The PDK used here is IHP SG13G2 with a modified .lib file: the timing, capacitance and power values were changed, while the .lef, .gds and wire RC files are unchanged. All results below are for the modified .lib, and differ from what the original PDK gives.

===== src/rtl/seg7_pkg.sv =====
// Shared types and the hex-to-segment table for the 4-digit 7-segment scan controller.
package seg7_pkg;

    // Scan phase within one digit slot: all-off gap, then the lit digit.
    typedef enum logic [0:0] {
        BLANK = 1'b0,
        SHOW  = 1'b1
    } scan_state_t;

    // Display word: per-digit decimal points on top, four hex nibbles below.
    typedef struct packed {
        logic [3:0]  dp;
        logic [15:0] data;
    } disp_word_t;

    localparam logic [19:0] DISP_WORD_CLEAR = 20'h0_0000;

    // Active-high g..a pattern for one hex nibble.
    function automatic logic [6:0] hex_to_seg(input logic [3:0] nibble);
        logic [6:0] seg;
        case (nibble)
            4'h0:    seg = 7'h3F;
            4'h1:    seg = 7'h06;
            4'h2:    seg = 7'h5B;
            4'h3:    seg = 7'h4F;
            4'h4:    seg = 7'h66;
            4'h5:    seg = 7'h6D;
            4'h6:    seg = 7'h7D;
            4'h7:    seg = 7'h07;
            4'h8:    seg = 7'h7F;
            4'h9:    seg = 7'h6F;
            4'hA:    seg = 7'h77;
            4'hB:    seg = 7'h7C;
            4'hC:    seg = 7'h39;
            4'hD:    seg = 7'h5E;
            4'hE:    seg = 7'h79;
            4'hF:    seg = 7'h71;
            default: seg = 7'h00;
        endcase
        return seg;
    endfunction

endpackage


===== src/rtl/seg7_hex_decode.sv =====
// Combinational nibble + decimal point to active-high {dp, g..a} pattern.
module seg7_hex_decode (
    input  logic [3:0] nibble_i,
    input  logic       dp_i,
    output logic [7:0] pattern_o
);
    import seg7_pkg::*;

    // Look up the segment pattern and place the decimal point on bit 7.
    always_comb begin
        pattern_o = {dp_i, hex_to_seg(nibble_i)};
    end

endmodule


===== src/rtl/seg7_scan_controller.sv =====
// Time-multiplexed 4-digit 7-segment scan controller with a double-buffered
// display word that is only swapped at frame boundaries, and a blanking gap
// at the start of every digit slot to suppress ghosting.
module seg7_scan_controller #(
    parameter int unsigned DIVIDER          = 131072,
    parameter int unsigned BLANK_CYCLES     = 1024,
    parameter bit          SEG_ACTIVE_LOW   = 1'b1,
    parameter bit          DIGIT_ACTIVE_LOW = 1'b1
) (
    input  logic        clock,
    input  logic        reset,
    input  logic        enable,
    input  logic        load,
    input  logic [15:0] dataIn,
    input  logic [3:0]  dpIn,
    output logic [7:0]  segment,
    output logic [3:0]  digit,
    output logic        frameDone,
    output logic        updatePending
);
    import seg7_pkg::*;

    localparam int unsigned      CNT_W      = (DIVIDER > 32'd1) ? $clog2(DIVIDER) : 32'd1;
    localparam logic [CNT_W-1:0] LAST_CNT   = CNT_W'(DIVIDER - 32'd1);
    localparam logic [CNT_W-1:0] BLANK_LAST = CNT_W'((BLANK_CYCLES == 32'd0) ? 32'd0 : (BLANK_CYCLES - 32'd1));
    localparam logic [CNT_W-1:0] CNT_ONE    = CNT_W'(32'd1);
    // With no blanking gap every slot (and every restart) begins directly in SHOW.
    localparam scan_state_t      START_STATE = (BLANK_CYCLES == 32'd0) ? SHOW : BLANK;
    localparam logic [7:0]       SEG_OFF    = SEG_ACTIVE_LOW ? 8'hFF : 8'h00;
    localparam logic [3:0]       DIGIT_OFF  = DIGIT_ACTIVE_LOW ? 4'hF : 4'h0;

    scan_state_t      state_q, state_d;
    logic [1:0]       index_q, index_d;
    logic [CNT_W-1:0] count_q, count_d;
    disp_word_t       active_q, active_d;
    disp_word_t       shadow_q, shadow_d;
    logic             pending_q, pending_d;
    logic [7:0]       segment_q, segment_d;
    logic [3:0]       digit_q, digit_d;
    logic             frame_done_q, frame_done_d;

    logic             boundary_s;
    logic             commit_s;
    disp_word_t       load_word_s;
    logic [3:0]       nibble_s;
    logic             dp_s;
    logic [7:0]       pattern_s;
    logic [3:0]       onehot_s;

    // Last SHOW cycle of digit 3 is the frame boundary; while disabled the
    // display is dark, so buffered data may be committed at any time.
    always_comb begin
        boundary_s  = enable && (state_q == SHOW) && (index_q == 2'd3) && (count_q == LAST_CNT);
        commit_s    = boundary_s || !enable;
        load_word_s = {dpIn, dataIn};
    end

    // Scan sequencer: BLANK gap, SHOW dwell, advance digit index at slot end.
    always_comb begin
        state_d = state_q;
        index_d = index_q;
        count_d = count_q;
        if (!enable) begin
            state_d = START_STATE;
            index_d = 2'd0;
            count_d = '0;
        end else begin
            case (state_q)
                BLANK: begin
                    count_d = count_q + CNT_ONE;
                    if (count_q == BLANK_LAST) begin
                        state_d = SHOW;
                    end else begin
                        state_d = BLANK;
                    end
                end
                SHOW: begin
                    if (count_q == LAST_CNT) begin
                        count_d = '0;
                        index_d = index_q + 2'd1;
                        state_d = START_STATE;
                    end else begin
                        count_d = count_q + CNT_ONE;
                    end
                end
                default: begin
                    state_d = START_STATE;
                    index_d = 2'd0;
                    count_d = '0;
                end
            endcase
        end
    end

    // Double buffer: loads land in the shadow and are promoted on commit; a
    // load coinciding with a commit goes straight to the active word.
    always_comb begin
        shadow_d  = shadow_q;
        active_d  = active_q;
        pending_d = pending_q;
        if (load) begin
            shadow_d = load_word_s;
            if (commit_s) begin
                active_d  = load_word_s;
                pending_d = 1'b0;
            end else begin
                pending_d = 1'b1;
            end
        end else if (commit_s && pending_q) begin
            active_d  = shadow_q;
            pending_d = 1'b0;
        end else begin
            pending_d = pending_q;
        end
    end

    // Pick the nibble and decimal point for the digit currently scanned.
    always_comb begin
        case (index_q)
            2'd0:    begin nibble_s = active_q.data[15:12]; dp_s = active_q.dp[0]; end
            2'd1:    begin nibble_s = active_q.data[11:8];  dp_s = active_q.dp[1]; end
            2'd2:    begin nibble_s = active_q.data[7:4];   dp_s = active_q.dp[2]; end
            2'd3:    begin nibble_s = active_q.data[3:0];   dp_s = active_q.dp[3]; end
            default: begin nibble_s = 4'h0;                 dp_s = 1'b0;           end
        endcase
        onehot_s = 4'b0001 << index_q;
    end

    seg7_hex_decode u_hex_decode (
        .nibble_i  (nibble_s),
        .dp_i      (dp_s),
        .pattern_o (pattern_s)
    );

    // Output stage: lit only in SHOW while enabled; polarity applied after decode.
    always_comb begin
        if (enable && (state_q == SHOW)) begin
            segment_d = SEG_ACTIVE_LOW ? ~pattern_s : pattern_s;
            digit_d   = DIGIT_ACTIVE_LOW ? ~onehot_s : onehot_s;
        end else begin
            segment_d = SEG_OFF;
            digit_d   = DIGIT_OFF;
        end
        frame_done_d = boundary_s;
    end

    // State, buffer and output registers; reset forces everything dark and clear.
    always_ff @(posedge clock or posedge reset) begin
        if (reset) begin
            state_q      <= START_STATE;
            index_q      <= 2'd0;
            count_q      <= '0;
            active_q     <= DISP_WORD_CLEAR;
            shadow_q     <= DISP_WORD_CLEAR;
            pending_q    <= 1'b0;
            segment_q    <= SEG_OFF;
            digit_q      <= DIGIT_OFF;
            frame_done_q <= 1'b0;
        end else begin
            state_q      <= state_d;
            index_q      <= index_d;
            count_q      <= count_d;
            active_q     <= active_d;
            shadow_q     <= shadow_d;
            pending_q    <= pending_d;
            segment_q    <= segment_d;
            digit_q      <= digit_d;
            frame_done_q <= frame_done_d;
        end
    end

    assign segment       = segment_q;
    assign digit         = digit_q;
    assign frameDone     = frame_done_q;
    assign updatePending = pending_q;

endmodule


===== config.mk =====
export PLATFORM = ihp-sg13g2
export DESIGN_NAME = seg7_scan_controller
export DESIGN_NICKNAME = d
export VERILOG_FILES = /design/src/rtl/seg7_pkg.sv /design/src/rtl/seg7_hex_decode.sv /design/src/rtl/seg7_scan_controller.sv
export SDC_FILE = /design/constraint.sdc
export NUM_CORES = 1
export LEC_CHECK = 0
export BUFFER_PORTS_ARGS = -buffer_cell sg13g2_buf_2
export CAP_MARGIN = 20
export CORE_MARGIN = 35
export CORE_UTILIZATION = 45
export CTS_CLUSTER_SIZE = 8
export DETAILED_ROUTE_END_ITERATION = 10
export GPL_TIMING_DRIVEN = 0
export LIB_FILES = /design/modified/sg13g2_stdcell_typ_1p20V_25C.lib
export PLACE_DENSITY = 0.62
export SETUP_SLACK_MARGIN = 0.2
export SLEW_MARGIN = 20
export SYNTH_ARGS = -nofsm -noshare
export SYNTH_HDL_FRONTEND = slang
export SYNTH_SLANG_ARGS = --single-unit

===== constraint.sdc =====
create_clock -name clock -period 4.2 [get_ports clock]
set_input_delay 0.84 -clock clock [delete_from_list [all_inputs] [get_ports clock]]
set_output_delay 0.84 -clock clock [all_outputs]
set_load 0.005 [all_outputs]

===== ihp-sg13g2_excerpts/config.mk =====
# Some lines of ihp-sg13g2/config.mk
# A value set with ?= is a default, which the design's own settings replace.
export DONT_USE_CELLS += \
sg13g2_lgcp_1 \
sg13g2_sighold \
sg13g2_slgcp_1 \
sg13g2_dfrbp_2
export IO_PLACER_V ?= Metal2
export IO_PLACER_H ?= Metal3
export CORE_MARGIN ?= 17.5
export PLACE_DENSITY ?= 0.65
export MIN_ROUTING_LAYER    ?= Metal2
export MAX_ROUTING_LAYER    ?= Metal5

===== ihp-sg13g2_excerpts/tech.lef =====
# Some lines of ihp-sg13g2/lef/sg13g2_tech.lef
LAYER Metal2
  TYPE ROUTING ;
  DIRECTION VERTICAL ;
  PITCH 0.48 ;
  WIDTH 0.20 ;
END Metal2
LAYER Metal3
  TYPE ROUTING ;
  DIRECTION HORIZONTAL ;
  PITCH 0.42 ;
  WIDTH 0.20 ;
END Metal3
LAYER Metal4
  TYPE ROUTING ;
  DIRECTION VERTICAL ;
  PITCH 0.48 ;
  WIDTH 0.20 ;
END Metal4
LAYER Metal5
  TYPE ROUTING ;
  DIRECTION HORIZONTAL ;
  PITCH 0.42 ;
  WIDTH 0.20 ;
END Metal5
# Some lines of ihp-sg13g2/lef/sg13g2_stdcell.lef
SITE CoreSite
  CLASS CORE ;
  SIZE 0.48 BY 3.78 ;
END CoreSite

===== ihp-sg13g2_excerpts/setRC.tcl =====
# Some lines of ihp-sg13g2/setRC.tcl
# Resistance in kohm and capacitance in pF, per um of wire. Final timing uses extracted values instead.
set_layer_rc -layer Metal2 -resistance 2.53519E-03 -capacitance 1.69121E-04
set_layer_rc -layer Metal3 -resistance 1.54329E-03 -capacitance 1.82832E-04
set_layer_rc -layer Metal4 -resistance 6.31424E-04 -capacitance 1.66454E-04
set_layer_rc -layer Metal5 -resistance 6.84051E-04 -capacitance 8.57431E-05
set_wire_rc -signal -resistance 2.07259E-03 -capacitance 1.73072E-04
set_wire_rc -clock -resistance 2.48603E-03 -capacitance 1.44812E-04

===== ihp-sg13g2_excerpts/modified/cells.lib =====
/* modified .lib: these are not the original PDK's values */
/* An excerpt, not the whole library; the values are the modified ones that the flow read. Cells:
   for some kinds of gate, the type with the most total area after synthesis (run 1). Some cells of
   the worst setup path after synthesis (run 1) are included. Some of that path's arcs have their
   delay table, with only the index points near the path's slews and loads. Of an arc's conditions,
   only those that set its delay on the path are kept. The other tables are samples, cut to their
   first index points. Other cells, attributes and tables are omitted. */
/* /design/modified/sg13g2_stdcell_typ_1p20V_25C.lib (modified) */
library (sg13g2_stdcell_typ_1p20V_25C) {
  delay_model : table_lookup;
  capacitive_load_unit (1,pf);
  leakage_power_unit : "1pW";
  time_unit : "1ns";
  voltage_unit : "1V";
  nom_voltage : 1.2;
  power_lut_template (POWER_7x7ds1) {
    variable_1 : input_transition_time;
    variable_2 : total_output_net_capacitance;
  }
  lu_table_template (TIMING_DELAY_7x7ds1) {
    variable_1 : input_net_transition;
    variable_2 : total_output_net_capacitance;
  }
  power_lut_template (passive_POWER_7x1ds1) {
    variable_1 : input_transition_time;
  }
  cell (sg13g2_a221oi_1) {
    area : 14.5152;
    cell_leakage_power : 151.542;
    pin (Y) {
      direction : "output";
      function : "!((A1*A2)+(B1*B2)+C1)";
      max_capacitance : 0.3;
      timing () {
        related_pin : "A1";
        timing_sense : negative_unate;
        timing_type : combinational;
        when : "(A2 * B1 * !B2 * !C1)";
        cell_rise (TIMING_DELAY_7x7ds1) {
          index_1 ("0.0186, 0.0966, 0.174");
          index_2 ("0.001, 0.0234");
          values ( \
            "0.13242, 0.381114", \
            "0.16757, 0.418872", \
            "0.191966, 0.447334" \
          );
        }
      }
    }
    pin (A1) {
      direction : "input";
      capacitance : 0.00246224;
      rise_capacitance : 0.00244124;
      fall_capacitance : 0.00248324;
    }
    pin (A2) {
      direction : "input";
      capacitance : 0.00249205;
      rise_capacitance : 0.00253213;
      fall_capacitance : 0.00245198;
    }
    pin (B1) {
      direction : "input";
      capacitance : 0.00242736;
      rise_capacitance : 0.00242045;
      fall_capacitance : 0.00243427;
    }
    pin (B2) {
      direction : "input";
      capacitance : 0.00250709;
      rise_capacitance : 0.00256076;
      fall_capacitance : 0.00245343;
    }
    pin (C1) {
      direction : "input";
      capacitance : 0.0023704;
      rise_capacitance : 0.0024347;
      fall_capacitance : 0.0023061;
    }
  }
  cell (sg13g2_and4_1) {
    area : 14.5152;
    cell_leakage_power : 174.695;
    pin (X) {
      direction : "output";
      function : "(A*B*C*D)";
      max_capacitance : 0.3;
      timing () {
        related_pin : "B";
        timing_sense : positive_unate;
        timing_type : combinational;
        cell_rise (TIMING_DELAY_7x7ds1) {
          index_1 ("0.0186, 0.0966");
          index_2 ("0.001, 0.0234");
          values ( \
            "0.112273, 0.185501", \
            "0.1382, 0.21168" \
          );
        }
      }
    }
    pin (A) {
      direction : "input";
      capacitance : 0.00218019;
      rise_capacitance : 0.00216789;
      fall_capacitance : 0.00219249;
    }
    pin (B) {
      direction : "input";
      capacitance : 0.00229613;
      rise_capacitance : 0.00232784;
      fall_capacitance : 0.00226441;
    }
    pin (C) {
      direction : "input";
      capacitance : 0.00229189;
      rise_capacitance : 0.00233217;
      fall_capacitance : 0.00225162;
    }
    pin (D) {
      direction : "input";
      capacitance : 0.00229922;
      rise_capacitance : 0.00234818;
      fall_capacitance : 0.00225025;
    }
  }
  cell (sg13g2_buf_1) {
    area : 7.2576;
    cell_leakage_power : 124.658;
    pin (X) {
      direction : "output";
      function : "A";
      max_capacitance : 0.3;
      timing () {
        related_pin : "A";
        timing_sense : positive_unate;
        timing_type : combinational;
        cell_rise (TIMING_DELAY_7x7ds1) {
          index_1 ("0.0186, 0.0966");
          index_2 ("0.001, 0.0234");
          values ( \
            "0.0352876, 0.0818736", \
            "0.0589118, 0.105952" \
          );
        }
      }
    }
    pin (A) {
      direction : "input";
      capacitance : 0.00156174;
      rise_capacitance : 0.00158198;
      fall_capacitance : 0.00154149;
    }
  }
  cell (sg13g2_dfrbpq_1) {
    area : 48.9888;
    cell_leakage_power : 439.044;
    pin (Q) {
      direction : "output";
      function : "IQ";
      max_capacitance : 0.3;
      timing () {
        related_pin : "CLK";
        timing_sense : non_unate;
        timing_type : rising_edge;
        cell_rise (TIMING_DELAY_7x7ds1) {
          index_1 ("0.0186, 0.0966, 0.174");
          index_2 ("0.001, 0.0234");
          values ( \
            "0.165691, 0.234849", \
            "0.205516, 0.275284", \
            "0.232725, 0.302365" \
          );
        }
      }
    }
    pin (CLK) {
      direction : "input";
      capacitance : 0.00191108;
      rise_capacitance : 0.00204885;
      fall_capacitance : 0.00175034;
      internal_power () {
        rise_power (passive_POWER_7x1ds1) {
          index_1 ("0.0186, 0.0966");
          values ( \
            "0.0128143, 0.0123662" \
          );
        }
      }
    }
    pin (D) {
      direction : "input";
      capacitance : 0.000979538;
      rise_capacitance : 0.000972576;
      fall_capacitance : 0.000986507;
    }
    pin (RESET_B) {
      direction : "input";
      capacitance : 0.0035098;
      rise_capacitance : 0.00351665;
      fall_capacitance : 0.00350408;
    }
    ff (IQ,IQN) {
      clear : "RESET_B'";
      clocked_on : "CLK";
      next_state : "D";
    }
  }
  cell (sg13g2_inv_1) {
    area : 5.4432;
    cell_leakage_power : 51.0326;
    pin (Y) {
      direction : "output";
      function : "!(A)";
      max_capacitance : 0.3;
      timing () {
        related_pin : "A";
        timing_sense : negative_unate;
        timing_type : combinational;
        cell_rise (TIMING_DELAY_7x7ds1) {
          index_1 ("0.0186, 0.0966");
          index_2 ("0.001, 0.0234, 0.039");
          values ( \
            "0.0261172, 0.107819, 0.162734", \
            "0.0505884, 0.161771, 0.218874" \
          );
        }
      }
    }
    pin (A) {
      direction : "input";
      capacitance : 0.00283878;
      rise_capacitance : 0.00289001;
      fall_capacitance : 0.00278755;
    }
  }
  cell (sg13g2_mux2_1) {
    area : 18.144;
    cell_leakage_power : 152.73;
    pin (X) {
      direction : "output";
      function : "(!S*A0)+(S*A1)";
      max_capacitance : 0.3;
      timing () {
        related_pin : "A0";
        timing_sense : positive_unate;
        timing_type : combinational;
        cell_rise (TIMING_DELAY_7x7ds1) {
          index_1 ("0.0186, 0.0966");
          index_2 ("0.001, 0.0234");
          values ( \
            "0.0972031, 0.184091", \
            "0.140898, 0.228195" \
          );
        }
      }
      internal_power () {
        related_pin : "S";
        rise_power (POWER_7x7ds1) {
          index_1 ("0.0186, 0.0966");
          index_2 ("0.001, 0.0234, 0.039");
          values ( \
            "0.0149767, 0.0156047, 0.01565", \
            "0.014826, 0.0154221, 0.0155185" \
          );
        }
      }
    }
    pin (A0) {
      direction : "input";
      capacitance : 0.00197419;
      rise_capacitance : 0.00200434;
      fall_capacitance : 0.00194404;
    }
    pin (A1) {
      direction : "input";
      capacitance : 0.00204807;
      rise_capacitance : 0.0020781;
      fall_capacitance : 0.00201805;
    }
    pin (S) {
      direction : "input";
      capacitance : 0.00358572;
      rise_capacitance : 0.00361858;
      fall_capacitance : 0.00355286;
    }
  }
  cell (sg13g2_nand2_1) {
    area : 7.2576;
    cell_leakage_power : 50.3723;
    pin (Y) {
      direction : "output";
      function : "!(A*B)";
      max_capacitance : 0.3;
    }
    pin (A) {
      direction : "input";
      capacitance : 0.00251076;
      rise_capacitance : 0.00254705;
      fall_capacitance : 0.00247447;
    }
    pin (B) {
      direction : "input";
      capacitance : 0.00259096;
      rise_capacitance : 0.00269355;
      fall_capacitance : 0.00248837;
    }
  }
  cell (sg13g2_nand3b_1) {
    area : 12.7008;
    pin (Y) {
      direction : "output";
      function : "!(!A_N*B*C)";
      max_capacitance : 0.3;
      timing () {
        related_pin : "B";
        timing_sense : negative_unate;
        timing_type : combinational;
        cell_fall (TIMING_DELAY_7x7ds1) {
          index_1 ("0.0186, 0.0966");
          index_2 ("0.001, 0.0234");
          values ( \
            "0.0444229, 0.152012", \
            "0.064012, 0.178492" \
          );
        }
      }
    }
    pin (A_N) {
      direction : "input";
      capacitance : 0.00193363;
      rise_capacitance : 0.00195969;
      fall_capacitance : 0.00190755;
    }
    pin (B) {
      direction : "input";
      capacitance : 0.00258659;
      rise_capacitance : 0.00267855;
      fall_capacitance : 0.00249462;
    }
    pin (C) {
      direction : "input";
      capacitance : 0.00260116;
      rise_capacitance : 0.0027067;
      fall_capacitance : 0.00249562;
    }
  }
  cell (sg13g2_nor2_1) {
    area : 7.2576;
    cell_leakage_power : 80.4358;
    pin (Y) {
      direction : "output";
      function : "!(A+B)";
      max_capacitance : 0.3;
      timing () {
        related_pin : "A";
        timing_sense : negative_unate;
        timing_type : combinational;
        cell_rise (TIMING_DELAY_7x7ds1) {
          index_1 ("0.0186, 0.0966");
          index_2 ("0.001, 0.0234, 0.039");
          values ( \
            "0.0331388, 0.136604, 0.20753", \
            "0.0518324, 0.161192, 0.232356" \
          );
        }
      }
      internal_power () {
        related_pin : "B";
        rise_power (POWER_7x7ds1) {
          index_1 ("0.0186, 0.0966");
          index_2 ("0.001, 0.0234");
          values ( \
            "0.00345672, 0.00410326", \
            "0.00332763, 0.00371129" \
          );
        }
      }
    }
    pin (A) {
      direction : "input";
      capacitance : 0.00294946;
      rise_capacitance : 0.00292181;
      fall_capacitance : 0.0029771;
    }
    pin (B) {
      direction : "input";
      capacitance : 0.00283149;
      rise_capacitance : 0.00290299;
      fall_capacitance : 0.00275998;
    }
  }
  cell (sg13g2_o21ai_1) {
    area : 9.072;
    cell_leakage_power : 107.644;
    pin (Y) {
      direction : "output";
      function : "!((A1+A2)*B1)";
      max_capacitance : 0.3;
      timing () {
        related_pin : "A1";
        timing_sense : negative_unate;
        timing_type : combinational;
        cell_rise (TIMING_DELAY_7x7ds1) {
          index_1 ("0.0186, 0.0966");
          index_2 ("0.001, 0.0234");
          values ( \
            "0.0507995, 0.169957", \
            "0.0724647, 0.194584" \
          );
        }
      }
    }
    pin (A1) {
      direction : "input";
      capacitance : 0.00279839;
      rise_capacitance : 0.00287527;
      fall_capacitance : 0.0027215;
    }
    pin (A2) {
      direction : "input";
      capacitance : 0.0027727;
      rise_capacitance : 0.00292786;
      fall_capacitance : 0.00261754;
    }
    pin (B1) {
      direction : "input";
      capacitance : 0.00266399;
      rise_capacitance : 0.00273868;
      fall_capacitance : 0.0025893;
    }
  }
  cell (sg13g2_or3_1) {
    area : 12.7008;
    cell_leakage_power : 89.0038;
    pin (X) {
      direction : "output";
      function : "(A+B+C)";
      max_capacitance : 0.3;
      timing () {
        related_pin : "C";
        timing_sense : positive_unate;
        timing_type : combinational;
        cell_fall (TIMING_DELAY_7x7ds1) {
          index_1 ("0.0186, 0.0966, 0.174");
          index_2 ("0.001, 0.0234, 0.039");
          values ( \
            "0.134042, 0.222958, 0.268664", \
            "0.168153, 0.257844, 0.303189", \
            "0.195594, 0.286841, 0.332748" \
          );
        }
      }
    }
    pin (A) {
      direction : "input";
      capacitance : 0.00262017;
      rise_capacitance : 0.00263086;
      fall_capacitance : 0.0026095;
    }
    pin (B) {
      direction : "input";
      capacitance : 0.00255291;
      rise_capacitance : 0.00259002;
      fall_capacitance : 0.00251579;
    }
    pin (C) {
      direction : "input";
      capacitance : 0.00242711;
      rise_capacitance : 0.00252438;
      fall_capacitance : 0.00232985;
    }
  }
  cell (sg13g2_xor2_1) {
    area : 14.5152;
    cell_leakage_power : 121.979;
    pin (X) {
      direction : "output";
      function : "(A^B)";
      max_capacitance : 0.3;
      timing () {
        related_pin : "A";
        timing_sense : non_unate;
        timing_type : combinational;
        cell_rise (TIMING_DELAY_7x7ds1) {
          index_1 ("0.0186, 0.0966, 0.174");
          index_2 ("0.001, 0.0234");
          values ( \
            "0.0669479, 0.21736", \
            "0.0995671, 0.255094", \
            "0.119529, 0.286858" \
          );
        }
      }
    }
    pin (A) {
      direction : "input";
      capacitance : 0.00586018;
      rise_capacitance : 0.00592992;
      fall_capacitance : 0.00579042;
    }
    pin (B) {
      direction : "input";
      capacitance : 0.00523832;
      rise_capacitance : 0.00532111;
      fall_capacitance : 0.00515554;
    }
  }
}

The following results are with the modified .lib, not the original.
; Use of the excerpt's cells after synthesis (run 1)
[synth_cell_usage]
columns = cell_type, n, total_area_um2
row1 = dfrbpq_1, 74, 3625.2
row2 = nor2_1, 86, 624.2
row3 = mux2_1, 25, 453.6
row4 = a221oi_1, 25, 362.9
row5 = buf_1, 17, 123.4
row6 = inv_1, 21, 114.3
row7 = xor2_1, 7, 101.6
row8 = and4_1, 6, 87.1
row9 = nand2_1, 9, 65.3
row10 = o21ai_1, 7, 63.5
row11 = or3_1, 4, 50.8
row12 = nand3b_1, 2, 25.4
row13 = types not in the excerpt (16), 60, 829.2
row14 = total, 343, 6526.4

; Cell delays on the worst setup path before layout (run 1)
; No wires, ideal clock.
[synth_launch]
path_type = in2reg
port_arrival_ns = 0.8400
[synth_path_arcs]
columns = cell_type, arc, edges, input_slew_ns, fanout, load_cap_pF, cell_delay_ns
row1 = buf_1, A->X, rise->rise, 0.0000, 8, 0.0202, 0.0696
row2 = and4_1, B->X, rise->rise, 0.0645, 3, 0.0060, 0.1439
row3 = nand3b_1, B->Y, rise->fall, 0.0448, 3, 0.0054, 0.0726
row4 = or3_1, C->X, fall->fall, 0.0585, 2, 0.0049, 0.1670
row5 = buf_4, A->X, fall->fall, 0.0486, 10, 0.0248, 0.0664
row6 = a221oi_1, A1->Y, fall->rise, 0.0246, 1, 0.0010, 0.1348
[synth_capture]
arrival_ns = 1.4943
t_required_ns = 4.0482
setup_slack_ns = 2.5539

The following results are with the modified .lib, not the original.
==> results of run 1 <==
worst paths after layout:
check,endpoint,from
min,count_q[0]$_DFF_PP0_,count_q[0]$_DFF_PP0_
min in group asynchronous,active_q[19]$_DFFE_PP0P_,reset
max,active_q[1]$_DFFE_PP0P_,enable
min reg2reg,count_q[0]$_DFF_PP0_,count_q[0]$_DFF_PP0_
max reg2reg,segment[6]$_DFF_PP1_,index_q[1]$_DFFE_PP0P_
max in group asynchronous,count_q[1]$_DFF_PP0_,reset
report_power, final:
group / total [W] / internal [W] / switching, W
logic: 0.000140 / 0.0000837 / 0.0000566
clock network: 0.000443 / 0.000295 / 0.000147
registers: 0.00118 / 0.00117 / 0.0000137
total: 0.00176 / 0.00155 / 0.000218
final cells by class:
class                   count  area share
plain buffers              24      0.0320
clock buffers              23      0.0591
inverters                  21      0.0151
multi-input cells         224       0.337
flip-flops and latches     74       0.480
repair buffers             70      0.0760
layer usage:
layer / wire length, um / vias up / part of all wire
Metal5: 6 / - / 0.00051
Metal4: 114 / 2 / 0.0097
Metal1: - / 1441 / -
Metal2: 6060 / 1290 / 0.51
Metal3: 5620 / 41 / 0.48
through the flow:
step | hold WS (ps) | area (um2) | worst slack (ps)
5_1_grt | 327 | 7550 | 2370
2_1_floorplan | 273 | 6530 | 1990
6_report | 308 | 7550 | 2470
3_3_place_gp | 294 | 6850 | 1350
4_1_cts | 308 | 7550 | 2460
3_5_place_dp | 302 | 7100 | 2250
sequential cells by signal (all words and copies together), names as in the netlist, 2 cells and up:
signal	flops
segment	8
active_q	20
digit	4
count_q	17
shadow_q	20
index_q	2
synth_stat cells:
cell,n
sg13g2_nor2_1,86
sg13g2_nor4_1,3
sg13g2_a221oi_1,25
sg13g2_xor2_1,7
sg13g2_and4_1,6
sg13g2_buf_1,17
sg13g2_o21ai_1,7
sg13g2_nand4_1,4
sg13g2_buf_4,2
sg13g2_mux4_1,6
sg13g2_nor3_1,8
sg13g2_nand2b_1,1
sg13g2_nand3b_1,2
sg13g2_inv_1,21
sg13g2_dfrbpq_1,74
sg13g2_a21o_1,1
sg13g2_or2_1,1
sg13g2_a21oi_1,5
sg13g2_and2_1,5
sg13g2_nand3_1,7
sg13g2_or3_1,4
sg13g2_nand2_1,9
sg13g2_mux2_1,25
sg13g2_xnor2_1,4
sg13g2_nor2b_1,3
sg13g2_buf_2,2
sg13g2_buf_8,3
sg13g2_and3_1,5
critical path, cell delays in order:
cell	delay (ps)
sg13g2_buf_1	90
sg13g2_and4_1	180
sg13g2_nand3b_1	110
sg13g2_or3_1	200
sg13g2_buf_4	60
sg13g2_buf_1	90
sg13g2_a221oi_1	190
logic make-up (layout without fill, tap and decap cells):
kind of cell | count (synthesis) | count (layout) | share of synthesized area
AND/OR/NAND/NOR | 144 | 144 | 0.187
flip-flops | 74 | 74 | 0.555
AO/OA/AOI/OAI | 38 | 38 | 0.0742
XOR/XNOR | 11 | 11 | 0.0245
buffers and inverters | 45 | 138 | 0.0545
multiplexers | 31 | 31 | 0.105
==> Implementation_results.wiki, run 1 <==
{| class="wikitable"
! Metric !! Value
|-
| End-of-flow core utilization || 0.537
|-
| Slew at the pin with the worst max-slew slack || 200 ps
|-
| Clock buffer count from CTS || 17
|-
| Cell type contributing the most total cell area after synthesis || sg13g2_dfrbpq_1
|-
| Mapped cell area || 0.00653 mm2
|-
| Count of cells along the worst hold path || 1
|-
| Number of max-slew violations in the final report || 0
|-
| DRC violation count after routing || 0
|-
| Worst hold path type || flop to flop
|-
| Synthesis-stage register bit count || 74
|-
| Final hold violations || 0
|-
| Highest net fanout along the worst path || 8
|-
| Post-cts resize count || 0
|-
| Later-pin clock latency in the skew report || 200 ps
|-
| Area of the multi-input gates || 0.00255 mm2
|-
| Result of the run || finished, violations left
|-
| TritonCTS clock tree || done
|-
| Die outline height || 190 um
|-
| Highest-count cells in the layout ignoring fill and taps || sg13g2_nor2_1, sg13g2_dfrbpq_1, sg13g2_buf_1
|-
| Weighted congestion reported at the end of routability-driven placement || 0.487
|-
| Detailed-route wire length per cell || 27.1 um
|-
| First drt pass iteration count || 4
|-
| Die area || 0.0363 mm2
|-
| Arrival time of the worst setup path || 1760 ps
|-
| Fin nets || 456
|-
| Number of warnings issued by yosys || 1
|-
| Part of the Yosys area used for sequential elements || 0.555
|-
| Leading cell type in the layout, fill and taps excluded || sg13g2_nor2_1
|-
| Number of unique standard cell types used by synthesis || 28
|-
| Ant. Diodes || 0
|-
| Setup repair bufs after CTS || 0
|-
| Total wire length || 11800 um
|-
| Number of sinks on the clock net || 74
|-
| Pin count of the biggest net entering global routing || 17
|-
| Max-fanout violation count || 1
|-
| Number of well taps || 0
|-
| Starting Density || 0.464
|-
| Grt Metal3 use || 0.0791
|-
| Final period util || 0.411
|-
| Count of max-cap constraint violations || 0
|-
| Failing checks || max-fanout violations
|-
| GR Metal2 Demand/Resource || 0.105
|-
| Total grt overflow || 0
|-
| Post-synth top area share || 0.555
|-
| Final worst path period need || 1730 ps
|-
| Filler instances || 796
|-
| Total power of the final layout || 0.00176 W
|-
| Total negative setup slack || 0 ps
|-
| Setup violators final || 0
|-
| Post-Synthesis Cells || 343
|-
| Mean post-synth cell area || 19.0 um2
|-
| Startpoint types || input pin
|-
| Synth area leaders || sg13g2_dfrbpq_1, sg13g2_nor2_1, sg13g2_mux2_1
|-
| Number of antenna violations at the first check in global routing || 0
|-
| Gr busiest metal || Metal2
|-
| Peak ir drop on the vdd network || 2.72 mV
|-
| Root buf cell || sg13g2_buf_4
|-
| Number of buffers added to fix hold violations after cts || 0
|-
| Vias in the first global route || 3005
|-
| R2R Setup Slk || 2710 ps
|-
| Port-buffer cells || 36
|-
| Number of placed instances with taps included || 413
|-
| Number of levels in the clock H-tree || 4
|-
| Metal4 layer usage reported by global route || 0.000478
|-
| Post-DR vias/cell || 6.36
|-
| Reg clk slew, reported paths || 20 ps
|-
| Number of cell rows || 31
|-
| Unrepaired setup endpoints after global routing || no
|-
| Net count after synthesis || 367
|-
| Endpoint kind of the worst setup timing path || flop
|-
| Die boundary width || 190 um
|-
| Share of post-route cells with drive strength above 1 || 0.151
|-
| Setup Skew || 3.37 ps
|-
| R2R depth || 8
|-
| Global-route usage over all layers || 0.0454
|-
| Leakage power figure || 366 nW
|-
| CP required || 4230 ps
|-
| Buffers from clock root to sink, at most || 2
|-
| First-pass GRT wire length || 18900 um
|-
| Drt initial violations || 129
|-
| Final instance count without filler cells || 436
|-
| Routed via count || 2774
|-
| FMAX || 579 MHz
|-
| Post-detailed-route count of antenna-violating nets || 0
|-
| I/O pin count || 38
|-
| PD cells || 234 mW/mm2
|-
| Placeable core region || 0.0141 mm2
|-
| Kind of critical path || input pin to flop
|-
| Tightest slew margin relative to the limit || 0.920
|-
| Detailed-placement wirelength estimate || 9000 um
|-
| Footprint of the flip-flops and latches || 0.00363 mm2
|-
| Area added between synthesis and finish || 15.6%
|}
(Power assumes the default switching activity.)
==> run 2, diff against run 1 <==
- ABC_AREA: not set -> 1
- PLACE_DENSITY: 0.62 -> 0.63
- clock period: 4.2 -> 1.8 ns (I/O delays scaled with it)
The following results are with the modified .lib, not the original.
==> Implementation_results.wiki, run 2 <==
{| class="wikitable"
! Metric !! Value
|-
| Synthesized-area fraction occupied by ao, oa, aoi and oai cells || 0.0525 (was 0.0742)
|-
| Starting Density || 0.462 (was 0.464)
|-
| Routed Metal3 length || 4590 um (was 5620 um)
|-
| Max incr delay on CP || 210 ps (was 200 ps)
|-
| Family with the most delay on the worst path || simple AND/OR/NAND/NOR gates (unchanged)
|-
| Fraction of synthesized area in multiplexers || 0.0597 (was 0.105)
|-
| Clock buffer count from CTS || 17 (unchanged)
|-
| Reg2reg end || active_q[10]$_DFFE_PP0P_ (was segment[6]$_DFF_PP1_)
|-
| Mapped cell area || 0.00608 mm2 (was 0.00653 mm2)
|-
| Leakage power figure || 344 nW (was 366 nW)
|-
| PD cells || 577 mW/mm2 (was 234 mW/mm2)
|-
| CP dominant cell by count || sg13g2_nand2_2 (was sg13g2_buf_1)
|-
| Post-synth top area share || 0.596 (was 0.555)
|-
| Kind of critical path || flop to flop (was input pin to flop)
|-
| I/O pin count || 38 (unchanged)
|-
| Number of unique standard cell types used by synthesis || 22 (was 28)
|-
| Crit path cell chain || nand3_1, nor3_2, nand4_1, buf_1, nor3_2, nand4_1, nor3_2, nand4_1, nand2_2, nand2_2, buf_8, buf_2, nand2_2, nand2_2 (was buf_1, and4_1, nand3b_1, or3_1, buf_4, buf_1, a221oi_1)
|-
| Number of buffers added to fix hold violations after cts || 0 (unchanged)
|-
| Number of placed instances with taps included || 394 (was 413)
|-
| XOR/XNOR Fraction of Synth Area || 0 (was 0.0245)
|-
| Setup violators final || 0 (unchanged)
|-
| Number of antenna violations at the first check in global routing || 0 (unchanged)
|-
| Number of warnings issued by yosys || 1 (unchanged)
|-
| Fin nets || 446 (was 456)
|-
| Peak ir drop on the vdd network || 5.15 mV (was 2.72 mV)
|-
| Routed Metal4 length || 44 um (was 114 um)
|-
| Total wire length || 10200 um (was 11800 um)
|-
| Final worst path period need || 1490 ps
|-
| Worst hold path type || flop to flop (unchanged)
|-
| Ant. Diodes || 0 (unchanged)
|-
| Top_reg_cell synth || sg13g2_dfrbpq_1 (unchanged)
|-
| Simple logic cell fraction of the synthesized area || 0.230 (was 0.187)
|-
| Max-fanout violation count || 1 (unchanged)
|-
| Vias in the first global route || 2604 (was 3005)
|-
| Number of buffers and inverters on the critical path || 3 (unchanged)
|-
| Detailed-route wire length per cell || 23.9 um (was 27.1 um)
|-
| Arrival time of the worst setup path || 1560 ps (was 1760 ps)
|-
| CP required || 1870 ps (was 4230 ps)
|-
| Failing checks || max-fanout violations (unchanged)
|-
| Synthesis-stage register bit count || 74 (unchanged)
|-
| Startpoint of the worst-slack reg-to-reg timing path || count_q[0]$_DFF_PP0_ (was index_q[1]$_DFFE_PP0P_)
|-
| Slowest stage cell, crit path || sg13g2_dfrbpq_1 (was sg13g2_or3_1)
|-
| Final period util || 0.826
|-
| Area added between synthesis and finish || 16.8% (was 15.6%)
|-
| Number of levels in the clock H-tree || 4 (unchanged)
|-
| Net count after synthesis || 358 (was 367)
|-
| Mean post-synth cell area || 18.2 um2 (was 19.0 um2)
|-
| Detailed-placement wirelength estimate || 7970 um (was 9000 um)
|-
| Number of cell rows || 30 (was 31)
|-
| Startpoint of the tightest hold check path || active_q[6]$_DFFE_PP0P_ (was count_q[0]$_DFF_PP0_)
|-
| Cell type contributing the most total cell area after synthesis || sg13g2_dfrbpq_1 (unchanged)
|-
| Tightest slew margin relative to the limit || 0.936 (was 0.920)
|-
| Hold Crit Endpoint || active_q[6]$_DFFE_PP0P_ (was count_q[0]$_DFF_PP0_)
|-
| Number of sinks on the clock net || 74 (unchanged)
|-
| DRC violation count after routing || 0 (unchanged)
|-
| Startpoint types || flop (was input pin)
|-
| Final hold violations || 0 (unchanged)
|-
| Later-pin clock latency in the skew report || 190 ps (was 200 ps)
|-
| Global-route usage over all layers || 0.0420 (was 0.0454)
|-
| First-pass GRT wire length || 16400 um (was 18900 um)
|-
| Final instance count without filler cells || 426 (was 436)
|-
| TritonCTS clock tree || done (unchanged)
|-
| Reg clk slew, reported paths || 20 ps (about the same)
|-
| Total negative setup slack || 0 ps (unchanged)
|-
| Share of post-route cells with drive strength above 1 || 0.272 (was 0.151)
|-
| Port-buffer cells || 37 (was 36)
|-
| Post-detailed-route count of antenna-violating nets || 0 (unchanged)
|-
| Root buf cell || sg13g2_buf_4 (unchanged)
|-
| Unrepaired setup endpoints after global routing || no (unchanged)
|-
| Count of max-cap constraint violations || 0 (unchanged)
|-
| Result of the run || finished, violations left (unchanged)
|-
| R2R Setup Slk || 310 ps (was 2710 ps)
|-
| Drt initial violations || 54 (was 129)
|-
| R2R depth || 14 (was 8)
|-
| Leading cell type in the layout, fill and taps excluded || sg13g2_dfrbpq_1 (was sg13g2_nor2_1)
|-
| Highest net fanout along the worst path || 8 (unchanged)
|-
| Dominant combinational cell family by area after synthesis || simple AND/OR/NAND/NOR gates (unchanged)
|-
| Die area || 0.0347 mm2 (was 0.0363 mm2)
|-
| Endpoint kind of the worst setup timing path || flop (unchanged)
|-
| Synth area leaders || sg13g2_dfrbpq_1, sg13g2_nand2_2, sg13g2_mux2_1 (was sg13g2_dfrbpq_1, sg13g2_nor2_1, sg13g2_mux2_1)
|-
| Post-Synthesis Cells || 334 (was 343)
|-
| Pin count of the biggest net entering global routing || 17 (unchanged)
|-
| FMAX || 673 MHz
|-
| Registers with the most flip-flops || active_q (20), shadow_q (20), count_q (17) (unchanged)
|-
| Synth cell count leaders || sg13g2_dfrbpq_1, sg13g2_inv_1, sg13g2_nand2_2, sg13g2_nor2_1, sg13g2_nand3_1 (was sg13g2_nor2_1, sg13g2_dfrbpq_1, sg13g2_a221oi_1, sg13g2_mux2_1, sg13g2_inv_1)
|-
| Buffers from clock root to sink, at most || 2 (unchanged)
|-
| Highest-count cells in the layout ignoring fill and taps || sg13g2_dfrbpq_1, sg13g2_buf_2, sg13g2_inv_1, sg13g2_nand2_2, sg13g2_buf_1 (was sg13g2_nor2_1, sg13g2_dfrbpq_1, sg13g2_buf_1)
|-
| Number of well taps || 0 (unchanged)
|-
| Top layer in use || Metal4 (was Metal5)
|-
| Filler instances || 731 (was 796)
|-
| Total power of the final layout || 0.00410 W (was 0.00176 W)
|-
| Number of max-slew violations in the final report || 0 (unchanged)
|-
| Routed via count || 2409 (was 2774)
|-
| Leading cell type by number of instances after synthesis || sg13g2_dfrbpq_1 (was sg13g2_nor2_1)
|-
| Setup Skew || 4.82 ps (was 3.37 ps)
|-
| End-of-flow core utilization || 0.539 (was 0.537)
|-
| First drt pass iteration count || 4 (unchanged)
|-
| Die boundary width || 186 um (was 190 um)
|-
| Part of the Yosys area used for sequential elements || 0.596 (was 0.555)
|-
| Total grt overflow || 0 (unchanged)
|-
| Weighted congestion reported at the end of routability-driven placement || 0.494 (was 0.487)
|-
| Wire length on Metal2 || 5550 um (was 6060 um)
|-
| Post-DR vias/cell || 5.65 (was 6.36)
|-
| Count of cells along the worst hold path || 2 (was 1)
|-
| Placeable core region || 0.0132 mm2 (was 0.0141 mm2)
|-
| Slew at the pin with the worst max-slew slack || 161 ps (was 200 ps)
|-
| Die outline height || 186 um (was 190 um)
|}
## run 2: cell types whose count changed after synthesis, moves of 11 or more
cell	before	now
sg13g2_a221oi_1	25	1
sg13g2_buf_1	17	6
sg13g2_inv_1	21	44
sg13g2_nand2_1	9	23
sg13g2_nand2_2	0	43
sg13g2_nand3_1	7	27
sg13g2_nor2_1	86	31
sg13g2_o21ai_1	7	21
## run 2: routing by layer
| metal | up-vias | GRT usage |
|---|---|---|
| Metal4 | 0 | 0 |
| Metal3 | 13 | 0.0687 |
| Metal2 | 1071 | 0.103 |
| Metal1 | 1325 | - |
| Metal5 | - | 0 |
## run 2: logic make-up (layout without fill, tap and decap cells)
kind of cell,Yosys count,count (layout)
AOI/OAI and AO/OA,34,34
buffers and inverters,54,146
DFF,74,74
muxes,20,20
and+or+nand+nor,152,152
## run 2: worst max path at each step
stage	from	endpoint	slack, ps	depth (start not counted)
floorplan	count_q[0]$_DFF_PP0_	active_q[11]$_DFFE_PP0P_	510	12
global placement	reset	segment[3]$_DFF_PP1_	260	2
detailed placement	count_q[0]$_DFF_PP0_	active_q[3]$_DFFE_PP0P_	150	13
CTS	count_q[0]$_DFF_PP0_	active_q[10]$_DFFE_PP0P_	200	13
global route	index_q[1]$_DFFE_PP0P_	segment[0]$_DFF_PP1_	200	10
finish	count_q[0]$_DFF_PP0_	active_q[10]$_DFFE_PP0P_	310	14
## run 2: through the flow
stage / area [um2] / hold WS, ps / setup WS (ps)
after floorplan: 6080 / 257 / 507
after global placement: 6420 / 265 / 257
after detailed placement: 6590 / 270 / 145
after CTS: 7050 / 276 / 200
after global routing: 7110 / 287 / 203
final: 7110 / 273 / 313
## run 2: where the power goes
group / internal [W] / switching (W) / total [W]
Combinational: 0.000170 / 0.000136 / 0.000306
Clock: 0.000689 / 0.000328 / 0.00102
Sequential: 0.00274 / 0.0000375 / 0.00278
## run 2: timing repair
item / CTS / global route
setup buffers: 2 / 7
setup endpoints to repair: 16 / 17
gates resized for setup: 0 / 4
pin swaps: 2 / 5
## run 2: cell type report
class                           count  area [um2]  area share
Sequential cell                    74        3630       0.510
Inverter                           44         241      0.0340
Buffer                             10         138      0.0194
Multi-Input combinational cell    206        2080       0.293
Clock buffer                       23         446      0.0628
Timing Repair Buffer               69         575      0.0809
## run 2: tightest hold or removal path, stage by stage, from the launching register on
cell             delay (ps)
sg13g2_dfrbpq_1         190
sg13g2_nand2_2           30
sg13g2_nand2_2           20
==> run 3, diff against run 2 <==
- ABC_AREA: 1 -> 0
- PLACE_DENSITY: 0.63 -> 0.62
- clock period: 1.8 -> 1.5 ns (I/O delays scaled with it)
The following results are with the modified .lib, not the original.
==> Implementation_results.wiki, run 3 (synthesized netlist as in run 1, its figures left out) <==
{| class="wikitable"
! Metric !! Value
|-
| Max-fanout violation count || 1 (unchanged)
|-
| Endpoint kind of the worst setup timing path || flop (unchanged)
|-
| Root buf cell || sg13g2_buf_4 (unchanged)
|-
| Die outline height || 190 um (was 186 um)
|-
| Registers with the most flip-flops || active_q (20), shadow_q (20), count_q (17) (unchanged)
|-
| Failing checks || max-fanout violations (unchanged)
|-
| Worst slack after detailed placement || -2.13 ps (was 145 ps)
|-
| Count of cells along the worst hold path || 1 (was 2)
|-
| Number of sinks on the clock net || 74 (unchanged)
|-
| Later-pin clock latency in the skew report || 200 ps (was 190 ps)
|-
| Weighted congestion reported at the end of routability-driven placement || 0.492 (was 0.494)
|-
| Filler instances || 760 (was 731)
|-
| Die boundary width || 190 um (was 186 um)
|-
| Startpoint of the worst-slack reg-to-reg timing path || count_q[0]$_DFF_PP0_ (unchanged)
|-
| Highest net fanout along the worst path || 8 (unchanged)
|-
| Slowest stage cell, crit path || sg13g2_or3_1 (was sg13g2_dfrbpq_1)
|-
| Arrival time of the worst setup path || 1290 ps (was 1560 ps)
|-
| R2R Setup Slk || 250 ps (was 310 ps)
|-
| Total wire length || 12300 um (was 10200 um)
|-
| Final period util || 0.836 (was 0.826)
|-
| Number of antenna violations at the first check in global routing || 0 (unchanged)
|-
| Port-buffer cells || 36 (was 37)
|-
| Leading cell type in the layout, fill and taps excluded || sg13g2_nor2_1 (was sg13g2_dfrbpq_1)
|-
| Number of placed instances with taps included || 413 (was 394)
|-
| Buffers from clock root to sink, at most || 2 (unchanged)
|-
| Max incr delay on CP || 220 ps (was 210 ps)
|-
| Final hold violations || 0 (unchanged)
|-
| Worst hold path type || flop to flop (unchanged)
|-
| Reg2reg end || active_q[3]$_DFFE_PP0P_ (was active_q[10]$_DFFE_PP0P_)
|-
| Total grt overflow || 0 (unchanged)
|-
| Number of levels in the clock H-tree || 4 (unchanged)
|-
| Number of cell rows || 31 (was 30)
|-
| Reg clk slew, reported paths || 20 ps (about the same)
|-
| Kind of critical path || flop to flop (unchanged)
|-
| End-of-flow core utilization || 0.559 (was 0.539)
|-
| Fin nets || 471 (was 446)
|-
| Post-DR vias/cell || 6.21 (was 5.65)
|-
| Highest-count cells in the layout ignoring fill and taps || sg13g2_nor2_1, sg13g2_dfrbpq_1, sg13g2_buf_1 (was sg13g2_dfrbpq_1, sg13g2_buf_2, sg13g2_inv_1, sg13g2_nand2_2, sg13g2_buf_1)
|-
| Slew at the pin with the worst max-slew slack || 187 ps (was 161 ps)
|-
| Tightest slew margin relative to the limit || 0.925 (was 0.936)
|-
| Routed via count || 2801 (was 2409)
|-
| Vias in the first global route || 2984 (was 2604)
|-
| Placeable core region || 0.0141 mm2 (was 0.0132 mm2)
|-
| Number of well taps || 0 (unchanged)
|-
| Setup violators final || 0 (unchanged)
|-
| I/O pin count || 38 (unchanged)
|-
| Count of max-cap constraint violations || 0 (unchanged)
|-
| Beginning of the critical path || count_q[0]$_DFF_PP0_ (unchanged)
|-
| Clock buffer count from CTS || 17 (unchanged)
|-
| FMAX || 797 MHz (was 673 MHz)
|-
| First-pass GRT wire length || 19100 um (was 16400 um)
|-
| Area added between synthesis and finish || 20.5% (was 16.8%)
|-
| Unrepaired setup endpoints after global routing || yes (was no)
|-
| Final worst path period need || 1250 ps (was 1490 ps)
|-
| Share of post-route cells with drive strength above 1 || 0.197 (was 0.272)
|-
| Peak ir drop on the vdd network || 6.70 mV (was 5.15 mV)
|-
| Total power of the final layout || 0.00498 W (was 0.00410 W)
|-
| Ant. Diodes || 0 (unchanged)
|-
| Global-route usage over all layers || 0.0464 (was 0.0420)
|-
| TritonCTS clock tree || done (unchanged)
|-
| DRC violation count after routing || 0 (unchanged)
|-
| Capturing element of the worst setup path || active_q[3]$_DFFE_PP0P_ (was active_q[10]$_DFFE_PP0P_)
|-
| Number of max-slew violations in the final report || 0 (unchanged)
|-
| Pin count of the biggest net entering global routing || 17 (unchanged)
|-
| Leakage power figure || 363 nW (was 344 nW)
|-
| Worst setup margin || 246 ps (was 313 ps)
|-
| Detailed-route wire length per cell || 27.3 um (was 23.9 um)
|-
| Starting Density || 0.464 (was 0.462)
|-
| Detailed-placement wirelength estimate || 9010 um (was 7970 um)
|-
| Total negative setup slack || 0 ps (unchanged)
|-
| Crit path cell chain || and4_1, buf_8, buf_16, nand3_1, or3_1, buf_2, buf_8, buf_16, a221oi_1 (was nand3_1, nor3_2, nand4_1, buf_1, nor3_2, nand4_1, nor3_2, nand4_1, nand2_2, nand2_2, buf_8, buf_2, nand2_2, nand2_2)
|-
| Final instance count without filler cells || 451 (was 426)
|-
| Startpoint types || flop (unchanged)
|-
| PD cells || 633 mW/mm2 (was 577 mW/mm2)
|-
| Setup Skew || 4.78 ps (was 4.82 ps)
|-
| CP required || 1530 ps (was 1870 ps)
|-
| First drt pass iteration count || 4 (unchanged)
|-
| Drt initial violations || 150 (was 54)
|-
| Post-detailed-route count of antenna-violating nets || 0 (unchanged)
|-
| Result of the run || finished, violations left (unchanged)
|-
| Die area || 0.0363 mm2 (was 0.0347 mm2)
|-
| R2R depth || 9 (was 14)
|}
run 3: worst max-delay path: cells and delay by family (launching register included):
family	cells	cell delay (ps)
and+or+nand+nor	3	460
buffers and inverters	5	260
DFF	1	200
AOI/OAI and AO/OA	1	160
run 3: timing repair:
item / in CTS / in global routing
endpoints found under the setup margin: 26 / 20
pin swaps: 4 / 7
gates cloned: 0 / 0
hold buffers: 0 / 0
setup buffers: 2 / 13
gates resized for setup: 13 / 26
run 3: per-stage QoR:
| stage | hold WS, ps | cell area, um2 |
|---|---|---|
| after floorplan | 273 | 6530 |
| after CTS | 282 | 7600 |
| after detailed placement | 302 | 7100 |
| final | 264 | 7870 |
| after global routing | 269 | 7870 |
| after global placement | 294 | 6850 |
run 3: final cells by class:
type,count,area [um2],share of cell area
plain buffers,24,252,0.0321
clock buffers,23,446,0.0567
inverters,21,127,0.0161
multi-input cells,224,2550,0.325
flip-flops and latches,74,3640,0.462
repair buffers,85,851,0.108
run 3: routing by layer:
layer / track usage / vias up / wire length, um
Metal1: - / 1473 / -
Metal5: 0 / - / 0
Metal4: 0 / 0 / 355
Metal3: 0.0805 / 59 / 5800
Metal2: 0.108 / 1269 / 6150
run 3: worst min path at each step:
stage,endpoint,start,slack (ps)
2_1_floorplan,count_q[0]$_DFF_PP0_,count_q[0]$_DFF_PP0_,270
3_3_place_gp,count_q[0]$_DFF_PP0_,count_q[0]$_DFF_PP0_,290
3_5_place_dp,count_q[0]$_DFF_PP0_,count_q[0]$_DFF_PP0_,300
4_1_cts,count_q[0]$_DFF_PP0_,count_q[0]$_DFF_PP0_,280
5_1_grt,count_q[0]$_DFF_PP0_,count_q[0]$_DFF_PP0_,270
6_report,count_q[0]$_DFF_PP0_,count_q[0]$_DFF_PP0_,260
run 3: report_power, final:
part / switching [W] / internal, W
Sequential: 0.0000391 / 0.00327
Clock: 0.000409 / 0.000827
Combinational: 0.000175 / 0.000258
